===== config.mk =====
export PLATFORM = asap7
export DESIGN_NAME = aibcr3aux_osc_divbyn_flat
export DESIGN_NICKNAME = d
export VERILOG_FILES = /design/src/rtl/aibcr3aux_osc_divbyn_pkg.sv /design/src/rtl/aibcr3aux_osc_divbyn_if.sv /design/src/rtl/aibcr3aux_osc_divbyn_prog.sv /design/src/rtl/aibcr3aux_osc_divbyn.sv /design/src/flat_wrapper.sv
export SDC_FILE = /design/constraint.sdc
export NUM_CORES = 1
export LEC_CHECK = 0
export ABC_CLOCK_PERIOD_IN_PS = 600
export BUFFER_PORTS_ARGS = -buffer_cell BUFx2_ASAP7_75t_R
export CAP_MARGIN = 20
export CORE_UTILIZATION = 40
export CORNER = BC
export CTS_CLUSTER_DIAMETER = 30
export DETAILED_ROUTE_END_ITERATION = 8
export PLACE_DENSITY = 0.65
export SLEW_MARGIN = 25
export SYNTH_ARGS = -nofsm -noshare
export SYNTH_HDL_FRONTEND = slang
export SYNTH_HIERARCHICAL = 1
export SYNTH_MINIMUM_KEEP_SIZE = 0
export SYNTH_SLANG_ARGS = --single-unit

===== constraint.sdc =====
# times in ps, capacitances in fF
create_clock -name clkin -period 600 [get_ports clkin]
set_clock_uncertainty 15 [all_clocks]
set_input_delay 30 -clock clkin [delete_from_list [all_inputs] [get_ports clkin]]
set_output_delay 30 -clock clkin [all_outputs]
set_load 2 [all_outputs]

===== src/rtl/aibcr3aux_osc_divbyn_pkg.sv =====
// Shared constants and helpers for the aux oscillator divider.
package aibcr3aux_osc_pkg;

    localparam int unsigned DIVHP_MIN    = 1;
    localparam int unsigned NUM_TAPS_MAX = 8;

    // Whether the state flops load from the scan chain or run normally.
    typedef enum logic {
        OP_FUNC  = 1'b0,
        OP_SHIFT = 1'b1
    } scan_op_e;

    // Scan chain length: taps, out_prog, prog_cnt, active_hp, div_busy.
    function automatic int unsigned scan_len(input int unsigned num_taps,
                                             input int unsigned cnt_w);
        return num_taps + 1 + 2 * cnt_w + 1;
    endfunction

endpackage


===== src/rtl/aibcr3aux_osc_divbyn_if.sv =====
// Ratio control and status bundle between a clock consumer and the divider.
interface aibcr3aux_osc_divbyn_if #(
    parameter int unsigned CNT_W = 8
);
    logic             div_en;
    logic [CNT_W-1:0] div_hp;
    logic             div_load;
    logic             div_busy;
    logic             div_ack;

    modport master (
        output div_en, div_hp, div_load,
        input  div_busy, div_ack
    );

    modport slave (
        input  div_en, div_hp, div_load,
        output div_busy, div_ack
    );
endinterface


===== src/rtl/aibcr3aux_osc_divbyn_prog.sv =====
// Programmable even-ratio divider with glitch-free ratio change and stop.
module aibcr3aux_osc_divbyn_prog
    import aibcr3aux_osc_pkg::*;
#(
    parameter int unsigned CNT_W = 8
) (
    input  logic               clkin,
    input  logic               por,
    input  logic               div_en,
    input  logic [CNT_W-1:0]   div_hp,
    input  logic               div_load,
    input  logic               shift_en,
    input  logic [2*CNT_W+1:0] scan_d,
    output logic [2*CNT_W+1:0] scan_q,
    output logic               out_prog,
    output logic               div_busy,
    output logic               div_ack
);

    localparam logic [CNT_W-1:0] HP_ONE = CNT_W'(DIVHP_MIN);

    logic [CNT_W-1:0] prog_cnt;
    logic [CNT_W-1:0] active_hp;
    logic [CNT_W-1:0] pending_hp;
    logic [CNT_W-1:0] hp_clamped;
    logic             count_en;
    logic             at_term;
    logic             apply;

    // Chain order within this slice: out_prog first, div_busy last.
    assign scan_q     = {div_busy, active_hp, prog_cnt, out_prog};

    assign hp_clamped = (div_hp < HP_ONE) ? HP_ONE : div_hp;
    // A high phase always runs to completion, even after div_en drops.
    assign count_en   = div_en | out_prog;
    assign at_term    = (prog_cnt == (active_hp - CNT_W'(1)));
    // Ratio swaps only on the falling toggle, so no phase is ever cut short.
    assign apply      = count_en & at_term & out_prog & div_busy;

    // Phase counter, output toggle, pending/active ratio and ack pulse.
    always_ff @(posedge clkin or posedge por) begin
        if (por) begin
            prog_cnt   <= '0;
            out_prog   <= 1'b0;
            active_hp  <= HP_ONE;
            pending_hp <= '0;
            div_busy   <= 1'b0;
            div_ack    <= 1'b0;
        end else if (shift_en) begin
            {div_busy, active_hp, prog_cnt, out_prog} <= scan_d;
            div_ack <= 1'b0;
        end else begin
            div_ack <= apply;
            if (!count_en) begin
                prog_cnt <= '0;
            end else if (at_term) begin
                prog_cnt <= '0;
                out_prog <= ~out_prog;
            end else begin
                prog_cnt <= prog_cnt + CNT_W'(1);
            end
            if (apply) begin
                active_hp <= pending_hp;
            end
            // A load coinciding with apply keeps busy set for the new value.
            if (div_load) begin
                pending_hp <= hp_clamped;
                div_busy   <= 1'b1;
            end else if (apply) begin
                div_busy <= 1'b0;
            end
        end
    end

endmodule


===== src/rtl/aibcr3aux_osc_divbyn.sv =====
// Aux oscillator divider: power-of-two taps, programmable output, scan chain.
module aibcr3aux_osc_divbyn
    import aibcr3aux_osc_pkg::*;
#(
    parameter int unsigned NUM_TAPS = 3,
    parameter int unsigned CNT_W    = 8
) (
    input  logic                         clkin,
    input  logic                         por,
    aibcr3aux_osc_divbyn_if.slave        div_if,
    output logic [NUM_TAPS-1:0]          out_tap,
    output logic                         out_prog,
    input  logic                         scan_mode_n,
    input  logic                         scan_shift_n,
    input  logic                         scan_in,
    output logic                         scan_out
);

    localparam int unsigned CHAIN_LEN = scan_len(NUM_TAPS, CNT_W);
    localparam int unsigned PROG_LEN  = CHAIN_LEN - NUM_TAPS;

    scan_op_e              scan_op;
    logic                  shift_en;
    logic [NUM_TAPS-1:0]   tap_cnt;
    logic [PROG_LEN-1:0]   prog_q;
    logic [CHAIN_LEN-1:0]  chain_q;
    logic [CHAIN_LEN-1:0]  chain_d;

    assign scan_op  = (!scan_mode_n && !scan_shift_n) ? OP_SHIFT : OP_FUNC;
    assign shift_en = (scan_op == OP_SHIFT);

    // Whole chain as one vector: tap_cnt[0] nearest scan_in, div_busy at the end.
    assign chain_q  = {prog_q, tap_cnt};
    assign chain_d  = {chain_q[CHAIN_LEN-2:0], scan_in};
    assign scan_out = chain_q[CHAIN_LEN-1];
    assign out_tap  = tap_cnt;

    // Free-running tap counter, frozen while div_en is low.
    always_ff @(posedge clkin or posedge por) begin
        if (por) begin
            tap_cnt <= '0;
        end else if (shift_en) begin
            tap_cnt <= chain_d[NUM_TAPS-1:0];
        end else if (div_if.div_en) begin
            tap_cnt <= tap_cnt + NUM_TAPS'(1);
        end
    end

    aibcr3aux_osc_divbyn_prog #(
        .CNT_W (CNT_W)
    ) u_prog (
        .clkin    (clkin),
        .por      (por),
        .div_en   (div_if.div_en),
        .div_hp   (div_if.div_hp),
        .div_load (div_if.div_load),
        .shift_en (shift_en),
        .scan_d   (chain_d[CHAIN_LEN-1:NUM_TAPS]),
        .scan_q   (prog_q),
        .out_prog (out_prog),
        .div_busy (div_if.div_busy),
        .div_ack  (div_if.div_ack)
    );

endmodule


===== src/flat_wrapper.sv =====
// flat-port wrapper written by rule: the top's interface ports become plain ports
module aibcr3aux_osc_divbyn_flat import aibcr3aux_osc_pkg::*;
#(
    parameter int unsigned NUM_TAPS = 3,
    parameter int unsigned CNT_W    = 8
)
  (clkin, por, out_tap, out_prog, scan_mode_n, scan_shift_n, scan_in, scan_out, div_if_div_en, div_if_div_hp, div_if_div_load, div_if_div_busy, div_if_div_ack);
  aibcr3aux_osc_divbyn_if #(.CNT_W(CNT_W)) div_if_i ();
  input  logic clkin;
  input  logic por;
  output logic [NUM_TAPS-1:0] out_tap;
  output logic out_prog;
  input  logic scan_mode_n;
  input  logic scan_shift_n;
  input  logic scan_in;
  output logic scan_out;
  input wire logic [$bits(div_if_i.div_en)-1:0] div_if_div_en;
  input wire logic [$bits(div_if_i.div_hp)-1:0] div_if_div_hp;
  input wire logic [$bits(div_if_i.div_load)-1:0] div_if_div_load;
  output wire logic [$bits(div_if_i.div_busy)-1:0] div_if_div_busy;
  output wire logic [$bits(div_if_i.div_ack)-1:0] div_if_div_ack;
  assign div_if_i.div_en = div_if_div_en;
  assign div_if_i.div_hp = div_if_div_hp;
  assign div_if_i.div_load = div_if_div_load;
  assign div_if_div_busy = div_if_i.div_busy;
  assign div_if_div_ack = div_if_i.div_ack;
  aibcr3aux_osc_divbyn #(.NUM_TAPS(NUM_TAPS), .CNT_W(CNT_W)) u_core (.clkin(clkin), .por(por), .div_if(div_if_i), .out_tap(out_tap), .out_prog(out_prog), .scan_mode_n(scan_mode_n), .scan_shift_n(scan_shift_n), .scan_in(scan_in), .scan_out(scan_out));
endmodule

After elaboration in Yosys (flattened, before gate mapping). Index checks and enable logic that the tools add are counted. W data, S select, Z words.

Register bits after elaboration: 30. Memories: 0. Bits in writable memories: 0. Memory bits (read-only): 0. Input port bits: 15. Output and inout port bits: 7. Latch bits: 0.

Order comparisons: 1. Reduce and logical (&&, ||, !) cells: 10. Bitwise gates (word level): 6. Multiply operators: 0. Add/sub/neg operators: 3. Multiplexer cells: 16. Div/mod/pow operators: 0. Shifts and indexed selects: 0. Equality and inequality tests: 1.

Operator list (count): $mux W8 (6); $add A8 B1 Y8 const B (1); $eq A8 B8 Y1 (1); $lt A8 B1 Y1 const B (1); $mux W1 (8); $reduce_bool A2 Y1 (4); $sub A8 B1 Y8 const B (1); $mux W3 (2); $reduce_and A2 Y1 (2); $add A3 B1 Y3 const B (1); $and A1 B1 Y1 (3); $reduce_bool A3 Y1 (1); $logic_not A1 Y1 (2); $not A1 Y1 (2); $logic_and A1 B1 Y1 (1); $or A1 B1 Y1 (1).

Depth between registers and ports, before layout. Gate-level depths: netlist (run 1).

Word-level depth: 8. Depth in mapped cells: 7. Gate-level depth less buffers: 6.

Hierarchy. The synthesis (run 1) kept the hierarchy.

Modules (own cells, without submodules): aibcr3aux_osc_divbyn_prog (times used 1, area an instance 23.751 um^2, cells an instance 152, seq. area each 10.235 um^2); aibcr3aux_osc_divbyn (times used 1, area an instance 2.858 um^2, cells an instance 22, seq. area each 1.137 um^2).

Worst setup path after synthesis (run 1). Ideal clock, no wire load.

Kind: register -> register. Start point: reg u_core.u_prog.active_hp[2]. End point: reg u_core.u_prog.out_prog. Library setup time: 15.4 ps. Path slack: 377.3 ps. Period minus slack after synthesis: 222.7 ps. Arrival time: 192.3 ps. Buffers on the path: 0. Cell stages (with the launch flop): 7. Cells stage by stage: DFFASRHQNx1 > AND5x2 > XNOR2x1 > OR3x1 > AO21x2 > OR5x1 > NAND3x1.

Longest elaborated chain between the ends: 4.

RTL lines: start: declaration (RTL line aibcr3aux_osc_divbyn_prog.sv:23) `logic [CNT_W-1:0] active_hp;`; start signal: assignment (RTL line aibcr3aux_osc_divbyn_prog.sv:50) `{div_busy, active_hp, prog_cnt, out_prog} <= scan_d;`; start signal: assignment (RTL line aibcr3aux_osc_divbyn_prog.sv:63) `active_hp <= pending_hp;`; $sub A8 B1 Y8 (RTL line aibcr3aux_osc_divbyn_prog.sv:36) `assign at_term = (prog_cnt == (active_hp - CNT_W'(1)));`; $eq A8 B8 Y1 (RTL line aibcr3aux_osc_divbyn_prog.sv:36); $reduce_bool A2 Y1 (no source line); $reduce_and A2 Y1 (no source line); end signal: assignment (RTL line aibcr3aux_osc_divbyn_prog.sv:50); end signal: assignment (RTL line aibcr3aux_osc_divbyn_prog.sv:58) `out_prog <= ~out_prog;`; end: declaration (RTL line aibcr3aux_osc_divbyn_prog.sv:15) `output logic out_prog,`.

Every way passes these cells. A chain may end at the register's enable or synchronous reset.

Worst setup path in the final report (run 1).
Start point: reg u_core.u_prog.active_hp[1]. End point: reg u_core.u_prog.div_busy.

Longest elaborated chain between the ends: 6.

RTL lines: $sub A8 B1 Y8 (RTL line aibcr3aux_osc_divbyn_prog.sv:36); $eq A8 B8 Y1 (RTL line aibcr3aux_osc_divbyn_prog.sv:36); $and A1 B1 Y1 (3 in series) (RTL line aibcr3aux_osc_divbyn_prog.sv:38) `assign apply = count_en & at_term & out_prog & div_busy;`; $reduce_bool A3 Y1 (no source line); end signal: assignment (RTL line aibcr3aux_osc_divbyn_prog.sv:50); end: declaration (RTL line aibcr3aux_osc_divbyn_prog.sv:16) `output logic div_busy,`.

Every way passes these cells.

==> results of run 1 <==
worst max-delay path, stage by stage (launching register included):
cell	delay (ps)
DFFASRHQNx1	66
AND5x2	38
XNOR2x1	17
OR3x1	12
AO21x2	20
OA31x2	36
AO221x1	25
cell families (layout without fill, tap and decap cells):
logic type,after synthesis,after routing,synth area share [%]
flops,30,30,42.7
other cells,2,30,0.329
xor+xnor,15,15,9.21
compound gates,40,40,20.3
simple gates,50,50,19.7
buf+inv,37,69,7.73
where the power goes:
group / leakage (nW) / internal [mW] / switching [mW]
Clock: 0.419 / 0.0196 / 0.0262
Combinational: 10.5 / 0.0675 / 0.0521
Sequential: 3.60 / 0.0941 / 0.0279
metal layers:
metal	share of wire, %	wire length, um	global-route usage [%]	vias up
M7	0	0	0	-
M6	0	0	0	0
M5	3.3	15	2.31	0
M4	7.6	34	1.77	15
M3	49	218	11.2	89
M2	40	180	13.2	970
M1	-	-	-	679
sequential cells by signal, summed over array words and instances, names as in the netlist:
register and flops:
u_core/u_prog/out_prog 1, u_core/u_prog/div_busy 1, u_core/out_tap 3, u_core/u_prog/active_hp 8
u_core/u_prog/div_ack 1, u_core/u_prog/pending_hp 8, u_core/u_prog/prog_cnt 8
stage by stage:
step	area (um^2)	setup WS (ps)	hold slack, ps
floorplan	27.8	377	5.72
global placement	30.3	340	24.0
detailed placement	30.3	337	23.8
CTS	31.7	354	0.724
global route	31.8	349	0.813
finish	31.8	354	1.58
area by class of cell:
type                            instances  area, um^2
Tie cell                               30        1.31
Sequential cell                        30        11.4
Inverter                               29        1.30
Multi-Input combinational cell        105        13.1
Clock inverter                          1      0.0729
Timing Repair Buffer                   33        2.41
Fill cell                             328        31.6
Clock buffer                            6       0.539
Tap cell                               58        1.69
worst paths after layout:
path	slack [ps]	start	cells after the start	endpoint
max in group asynchronous	477	por	3	u_core/u_prog/active_hp[0]$_DFFE_PP1P_
max	354	u_core/u_prog/active_hp[1]$_DFFE_PP0P_	6	u_core/u_prog/div_busy$_DFFE_PP0P_
max reg2reg	354	u_core/u_prog/active_hp[1]$_DFFE_PP0P_	6	u_core/u_prog/div_busy$_DFFE_PP0P_
min	2	scan_in	3	u_core/out_tap[0]$_DFFE_PP0P_
min in group asynchronous	10	por	5	u_core/out_tap[0]$_DFFE_PP0P_
min reg2reg	28	u_core/u_prog/pending_hp[3]$_DFFE_PP0P_	1	u_core/u_prog/active_hp[3]$_DFFE_PP0P_
what timing repair did:
item | CTS | global route
hold buffers | 11 | 1
endpoints found under the hold margin | 11 | 1
resized for setup | 0 | 0
layout by cell type, fill, tap and decap left out, types with 3 or more instances in the layout:
master       count
BUFx2           38
DFFASRHQNx1     30
TIEHIx1         30
INVx1           27
NAND2x1         12
OA21x2          10
NOR2x1           9
AOI221x1         8
OR3x1            7
XNOR2x2          7
AO32x1           7
XOR2x2           5
AND3x1           4
OAI21x1          3
OR4x1            3
OR2x2            3
XNOR2x1          3
==> metrics.cfg, run 1 <==
[synth]
yosysWarnings=34
ys_types=39
yosysSeqAreaShare_pct=42.7
yosys_most_used_dff=DFFASRHQNx1
avgSynthCellArea_um2=0.153
synth_common_cells=DFFASRHQNx1, INVx1, NAND2x1
ys_ff_latch=30
synthTopCellsByArea=DFFASRHQNx1, AOI221x1, INVx1, XNOR2x2, NAND2x1
syn_area_um2=26.6
yosysTopAreaCellShare_pct=42.7
netlist_instances=174
synth_area_leader_cell=DFFASRHQNx1
async_flop_share_pct=100
post-synth-top-count-cell=DFFASRHQNx1

[finish]
antenna_cells=0
layout-drive-gt1-share_pct=32.5
final_util_pct=50.1
area.growth.synth_to_final_pct=19.5
finalNetCount=249
fin_cells=292

[sta]
relSlewSlack_pct=46.7
rsz0062_at_grt=false
fin_tns_setup_ps=0
maxSlewViolCount=0
tightest_slew_ps=171
finalHoldViolations=0
period_minus_slack_ps=246
finalCritPeriodShare_pct=41.0
setup_viol=0
max_freq_mhz=4060

[power]
finalPower_mw=0.287
ir_drop_uv=1480
power.density_nw_per_um2=9040
leakage_nw=14.6

[routing]
avgRoutedWirePerCell_um=1.53
via_per_inst=6.00
drc=0
postRouteAntennaNets=0
vias=1753
wl_um=448
dr.first_iter.drc_count=29
dr.pass1.iters=4

[clock_tree]
clock-sinks=30
clk_transition_reported_paths_ps=21
cts_buffers=5
cts_max_level=2
clock_path_buffers=2
clock_latency_ps=36
cts_setup_buffers=0
cts_tree=built
root_buffer=BUFx2

[critical_path]
required_ps=608
path_class=flop to flop
critPathLaunchType=flop
cp_max_fo=9
arrival_ps=254
cp-end-kind=flop

[die]
core_um2=63.4
die_h_um=10.2
rows=29
initial_utilization_pct=42.0
dieArea_um2=103
die_w_um=10.2
pin_count=22

[place]
gp_congestion=0.526
place_hpwl_um=331
numPlacedInstances=273
io_buffers=21

[grt]
grt_first_pass_wirelength_um=762
grt_max_degree=28
grt_use_total_pct=5.80
overflow=0
grt_pass1_vias=1694

[outcome]
outcome=completed

[worst_hold_path]
holdCritPathClass=input pin to flop

[job]
cap_violations=0

Power figures use the tool's default switching activity.
==> run 2: changes to the inputs <==
--- a/config.mk
+++ b/config.mk
@@ -5,7 +5,7 @@
 export SDC_FILE = /design/constraint.sdc
 export NUM_CORES = 1
 export LEC_CHECK = 0
-export ABC_CLOCK_PERIOD_IN_PS = 600
+export ABC_CLOCK_PERIOD_IN_PS = 230
 export BUFFER_PORTS_ARGS = -buffer_cell BUFx2_ASAP7_75t_R
 export CAP_MARGIN = 20
 export CORE_UTILIZATION = 40
==> constraint.sdc (replaced) <==
# times in ps, capacitances in fF
create_clock -name clkin -period 230 [get_ports clkin]
set_clock_uncertainty 15 [all_clocks]
set_input_delay 11.5 -clock clkin [delete_from_list [all_inputs] [get_ports clkin]]
set_output_delay 11.5 -clock clkin [all_outputs]
set_load 2 [all_outputs]
==> metrics.cfg, run 2 (same netlist as run 1, synthesis figures left out) <==
[grt]
grt_pass1_vias=1845  ; was 1,694
overflow=0  ; unchanged
grt_use_total_pct=6.46  ; was 5.80%
grt_max_degree=20  ; was 28
grt_first_pass_wirelength_um=836  ; was 762 um

[die]
rows=29  ; unchanged
dieArea_um2=103  ; unchanged
core_um2=63.4  ; unchanged
die_w_um=10.2  ; unchanged
initial_utilization_pct=42.0  ; unchanged
die_h_um=10.2  ; unchanged
pin_count=22  ; unchanged

[finish]
layout_top_registers=u_core/u_prog/active_hp (8), u_core/u_prog/pending_hp (8), u_core/u_prog/prog_cnt (8)  ; unchanged
area.growth.synth_to_final_pct=32.6  ; was 19.5%
finalNetCount=290  ; was 249
design_area_um2=35.3  ; was 31.8 um^2
layout_commonest_cell=BUFx2  ; unchanged
layout_common_cells=BUFx2, DFFASRHQNx1, TIEHIx1, INVx1, BUFx3  ; was BUFx2, DFFASRHQNx1, TIEHIx1, INVx1, NAND2x1
fillers=336  ; was 328
layout-drive-gt1-share_pct=42.8  ; was 32.5%
fin_cells=334  ; was 292
final_util_pct=55.6  ; was 50.1%
antenna_cells=0  ; unchanged

[clock_tree]
cts_max_level=2  ; unchanged
cts_tree=built  ; unchanged
clock_path_buffers=2  ; unchanged
root_buffer=BUFx2  ; unchanged
cts_buffers=5  ; unchanged
clock_latency_ps=37  ; was 36 ps
clock-sinks=30  ; unchanged
cts.repair.resized=0  ; unchanged
clk_transition_reported_paths_ps=22  ; was 21 ps

[power]
power.density_nw_per_um2=23700  ; was 9040 nW/um^2
leakage_nw=17.2  ; was 14.6 nW
switchingPower_mw=0.294  ; was 0.106 mW
clkPwrFrac_pct=18.2  ; was 15.9%
ir_drop_uv=5100  ; was 1480 uV
comb_power_share_pct=45.5  ; was 41.6%
finalPower_mw=0.837  ; was 0.287 mW
power_report.internal_total_mw=0.543  ; was 0.181 mW
seqPwrFrac_pct=36.3  ; was 42.5%
power.share.switching_pct=35.1  ; was 36.9%

[routing]
drc=0  ; unchanged
postRouteAntennaNets=0  ; unchanged
wl_um=498  ; was 448 um
dr.pass1.iters=3  ; was 4
dr.first_iter.drc_count=19  ; was 29
via_per_inst=5.84  ; was 6.00
vias=1949  ; was 1,753
avgRoutedWirePerCell_um=1.49  ; was 1.53 um

[critical_path]
slowest_stage=DFFASRHQNx1  ; unchanged
required_ps=240  ; was 608 ps
cp_max_fo=9  ; unchanged
cpLargestDelayFamily=compound AO/OA/AOI/OAI gates  ; unchanged
arrival_ps=239  ; was 254 ps
path_class=flop to flop  ; unchanged
max_stage_delay_ps=57  ; was 66 ps
critPathLaunchType=flop  ; unchanged
cp.buffers_inverters=0  ; unchanged
cp-end-kind=flop  ; unchanged
path_cells=XOR2x2 > OR3x1 > AO21x1 > AO21x2 > OA31x2 > AO221x1  ; was AND5x2 > XNOR2x1 > OR3x1 > AO21x2 > OA31x2 > AO221x1

[place]
numPlacedInstances=288  ; was 273
gp_congestion=0.544  ; was 0.526
dpl_cell_area_um2=31.6  ; was 30.3 um^2
place_hpwl_um=367  ; was 331 um
io_buffers=21  ; unchanged

[sta]
tightest_slew_ps=80.0  ; was 171 ps
rsz0062_at_grt=true  ; was false
finalHoldViolations=0  ; unchanged
fin_hold_ws_ps=3.22  ; was 1.58 ps
maxSlewViolCount=0  ; unchanged
relSlewSlack_pct=75.0  ; was 46.7%
period_minus_slack_ps=228  ; was 246 ps
finalCritPeriodShare_pct=99.3  ; was 41.0%
setup_viol=0  ; unchanged
max_freq_mhz=4380  ; was 4060 MHz

[worst_hold_path]
holdCritPathClass=input pin to flop  ; unchanged

[outcome]
outcome=completed  ; unchanged

[job]
cap_violations=0  ; unchanged

-- run 2: changes by cell type in the layout (fill, tap and decap cells not counted), sizes merged --
| cell | previous run | this run |
|---|---|---|
| BUF | 39 | 81 |
-- run 2: per-stage QoR --
step | setup WS [ps] | TNS (ps)
after CTS | 0.692 | 0
final | 1.57 | 0
after global routing | -2.55 | -5.36
after detailed placement | 2.68 | 0
after floorplan | 7.32 | 0
after global placement | 4.38 | 0
-- run 2: power groups by stage --
stage          Sequential, mW  Clock, mW  Combinational [mW]
5_1_grt                 0.308      0.160               0.398
2_1_floorplan           0.303          0               0.300
3_5_place_dp            0.311          0               0.355
4_1_cts                 0.305      0.155               0.378
6_report                0.304      0.153               0.381
3_3_place_gp            0.310          0               0.354
-- run 2: repair_timing --
action,4_1_cts,5_1_grt
setup buffers,2,1
endpoints found under the setup margin,2,10
hold buffers,34,1
endpoints found under the hold margin,27,2
pin swaps,0,3
-- run 2: path summary, 6_finish.rpt --
| kind | from | cells past startpoint | endpoint | slack (ps) |
|---|---|---|---|---|
| setup / recovery | u_core/u_prog/active_hp[2]$_DFFE_PP0P_ | 6 | u_core/u_prog/div_busy$_DFFE_PP0P_ | 2 |
| hold / removal | scan_shift_n | 4 | u_core/u_prog/prog_cnt[0]$_DFF_PP0_ | 3 |
| setup reg to reg | u_core/u_prog/active_hp[2]$_DFFE_PP0P_ | 6 | u_core/u_prog/div_busy$_DFFE_PP0P_ | 2 |
| hold reg to reg | u_core/u_prog/pending_hp[1]$_DFFE_PP0P_ | 1 | u_core/u_prog/active_hp[1]$_DFFE_PP0P_ | 29 |
| max in group asynchronous | por | 6 | u_core/u_prog/prog_cnt[3]$_DFF_PP0_ | 133 |
| min in group asynchronous | por | 6 | u_core/out_tap[1]$_DFFE_PP0P_ | 3 |
-- run 2: metal layers --
metal / routed length [um] / vias to the layer above / global-route usage [%]
M3: 265 / 87 / 13.7
M5: 18 / 0 / 2.77
M7: 0 / - / 0
M4: 32 / 14 / 1.77
M1: - / 759 / -
M6: 0 / 0 / 0
M2: 182 / 1089 / 13.2
-- run 2: final cells by class --
type	instances	area (um^2)	area share (%)
Clock buffer	7	0.773	2.19
Clock inverter	1	0.0875	0.248
Inverter	29	1.30	3.68
Multi-Input combinational cell	105	13.1	37.1
Sequential cell	30	11.4	32.2
Tap cell	58	1.69	4.79
Tie cell	30	1.31	3.72
Timing Repair Buffer	74	5.66	16.0
-- run 2: tightest hold or removal path, cell delays in order --
cell	delay [ps]
BUFx2	11
NOR2x2	6
BUFx3	21
AO32x1	18
==> run 3: changes to the inputs <==
--- a/config.mk
+++ b/config.mk
@@ -12,6 +12,7 @@
 export CORNER = BC
 export CTS_CLUSTER_DIAMETER = 30
 export DETAILED_ROUTE_END_ITERATION = 8
+export HOLD_SLACK_MARGIN = 10.0
 export PLACE_DENSITY = 0.65
 export SLEW_MARGIN = 25
 export SYNTH_ARGS = -nofsm -noshare
==> metrics.cfg, run 3 (same netlist as run 1, synthesis figures left out) <==
[outcome]
outcome=completed  ; unchanged

[routing]
avgRoutedWirePerCell_um=1.48  ; was 1.49 um
dr.first_iter.drc_count=7  ; was 19
postRouteAntennaNets=0  ; unchanged
drc=0  ; unchanged
wl_um=512  ; was 498 um
dr.pass1.iters=4  ; was 3
via_per_inst=5.80  ; was 5.84
vias=2014  ; was 1,949

[grt]
grt_max_degree=20  ; unchanged
m2_usage_pct=13.8  ; was 13.2%
use_m4_pct=1.73  ; was 1.77%
overflow=0  ; unchanged
grt_first_pass_wirelength_um=876  ; was 836 um
busiest_layer=M3  ; unchanged
grt_pass1_vias=1955  ; was 1,845
grt.m3_usage_pct=14.4  ; was 13.7%
grt_use_total_pct=6.72  ; was 6.46%

[critical_path]
arrival_ps=238  ; was 239 ps
path_class=flop to flop  ; unchanged
cp_max_fo=9  ; unchanged
critPathLaunchType=flop  ; unchanged
required_ps=240  ; about the same
cp-end-kind=flop  ; unchanged

[power]
leakage_nw=17.8  ; was 17.2 nW
power.density_nw_per_um2=23300  ; was 23,700 nW/um^2
comb_power_share_pct=45.8  ; was 45.5%
clkPwrFrac_pct=18.1  ; was 18.2%
power.share.switching_pct=35.2  ; was 35.1%
switchingPower_mw=0.296  ; was 0.294 mW
ir_drop_uv=5110  ; was 5100 uV
power_report.internal_total_mw=0.547  ; was 0.543 mW
seqPwrFrac_pct=36.0  ; was 36.3%

[sta]
max_freq_mhz=4390  ; was 4380 MHz
finalCritPeriodShare_pct=99.1  ; was 99.3%
maxSlewViolCount=0  ; unchanged
finalHoldViolations=0  ; unchanged
period_minus_slack_ps=228  ; about the same
fin_tns_setup_ps=0  ; unchanged
setup_viol=0  ; unchanged
rsz0062_at_grt=true  ; unchanged
tightest_slew_ps=80.3  ; was 80.0 ps
relSlewSlack_pct=74.9  ; was 75.0%
layout_setup_ws_ps=2.03  ; was 1.57 ps

[job]
cap_violations=0  ; unchanged

[place]
gp_congestion=0.544  ; unchanged
pre_cts_ws_ps=2.68  ; unchanged
io_buffers=21  ; unchanged
place_hpwl_um=367  ; unchanged

[clock_tree]
cts_buffers=5  ; unchanged
clk_transition_reported_paths_ps=23  ; was 22 ps
cts_tree=built  ; unchanged
clock_latency_ps=37  ; about the same
clock-sinks=30  ; unchanged
clock_path_buffers=2  ; unchanged
cts.repair.resized=0  ; unchanged
root_buffer=BUFx2  ; unchanged
cts_max_level=2  ; unchanged

[die]
die_w_um=10.2  ; unchanged
core_um2=63.4  ; unchanged
pin_count=22  ; unchanged
die_h_um=10.2  ; unchanged
rows=29  ; unchanged
initial_utilization_pct=42.0  ; unchanged
dieArea_um2=103  ; unchanged

[finish]
antenna_cells=0  ; unchanged
layout_top_registers=u_core/u_prog/active_hp (8), u_core/u_prog/pending_hp (8), u_core/u_prog/prog_cnt (8)  ; unchanged
fillers=321  ; was 336
layout-drive-gt1-share_pct=45.3  ; was 42.8%
area.growth.synth_to_final_pct=36.2  ; was 32.6%
layout_commonest_cell=BUFx2  ; unchanged
layout_common_cells=BUFx2, DFFASRHQNx1, TIEHIx1, INVx1, BUFx3  ; unchanged
finalNetCount=303  ; was 290

[worst_hold_path]
holdCritPathClass=input pin to asynchronous set/reset pin  ; was input pin to flop

## run 3: cell types whose count changed in the layout (fill, tap and decap cells not counted), sizes merged
cell | before | now
BUF | 81 | 94
## run 3: per-layer routing
layer / wire length [um] / share of wire, % / up-vias
M4: 32 / 6.3 / 14
M5: 16 / 3.1 / 0
M7: 0 / 0 / -
M6: 0 / 0 / 0
M1: - / - / 785
M2: 190 / 37 / 1115
M3: 273 / 53 / 100
## run 3: through the flow
step / area (um^2) / util (%) / std cells / hold slack (ps) / total power [mW]
floorplan: 27.8 / - / 202 / -12.8 / 0.603
global placement: 31.6 / 49.8 / 288 / 5.26 / 0.664
detailed placement: 31.6 / 49.8 / 288 / 6.08 / 0.666
CTS: 36.1 / 57.0 / 346 / 14.0 / 0.843
global route: 36.2 / 57.1 / 347 / 13.7 / 0.871
finish: 36.2 / 57.1 / 347 / 15.3 / 0.843
## run 3: final cells by class
cell class	count	area, um^2	area share [%]
clock buffer	7	0.773	2.13
clock inverter	1	0.0875	0.241
inverter	29	1.30	3.58
multi-input combinational	105	13.1	36.1
sequential	30	11.4	31.4
tap	58	1.69	4.67
tie	30	1.31	3.62
timing repair buffer	87	6.60	18.2
## run 3: critical path, cell delays in order (launching register included)
cell	delay, ps
DFFASRHQNx1	57
XOR2x2	33
OR3x1	13
AO21x1	13
AO21x2	24
OA31x2	35
AO221x1	24
## run 3: path summary, 6_finish.rpt
check / cells past startpoint / startpoint / end / slack [ps]
max: 6 / u_core/u_prog/active_hp[2]$_DFFE_PP0P_ / u_core/u_prog/div_busy$_DFFE_PP0P_ / 2
min: 7 / por / u_core/out_tap[2]$_DFFE_PP0P_ / 15
max reg2reg: 6 / u_core/u_prog/active_hp[2]$_DFFE_PP0P_ / u_core/u_prog/div_busy$_DFFE_PP0P_ / 2
min reg2reg: 1 / u_core/u_prog/pending_hp[1]$_DFFE_PP0P_ / u_core/u_prog/active_hp[1]$_DFFE_PP0P_ / 29
max in group asynchronous: 7 / por / u_core/u_prog/prog_cnt[3]$_DFF_PP0_ / 119
min in group clkin: 6 / div_if_div_load / u_core/u_prog/div_busy$_DFFE_PP0P_ / 17
## run 3: what timing repair did
| item | CTS | global route |
|---|---|---|
| pin swaps | 0 | 3 |
| setup endpoints to repair | 2 | 10 |
| hold buffers | 48 | 0 |
| hold endpoints to repair | 43 | 0 |
| setup buffers | 2 | 1 |
## run 3: power by group through the flow
stage	Combinational (mW)	Sequential [mW]	Clock, mW
after detailed placement	0.355	0.311	0
after floorplan	0.300	0.303	0
after global placement	0.354	0.310	0
after global routing	0.403	0.308	0.160
after CTS	0.383	0.305	0.155
final	0.386	0.304	0.153
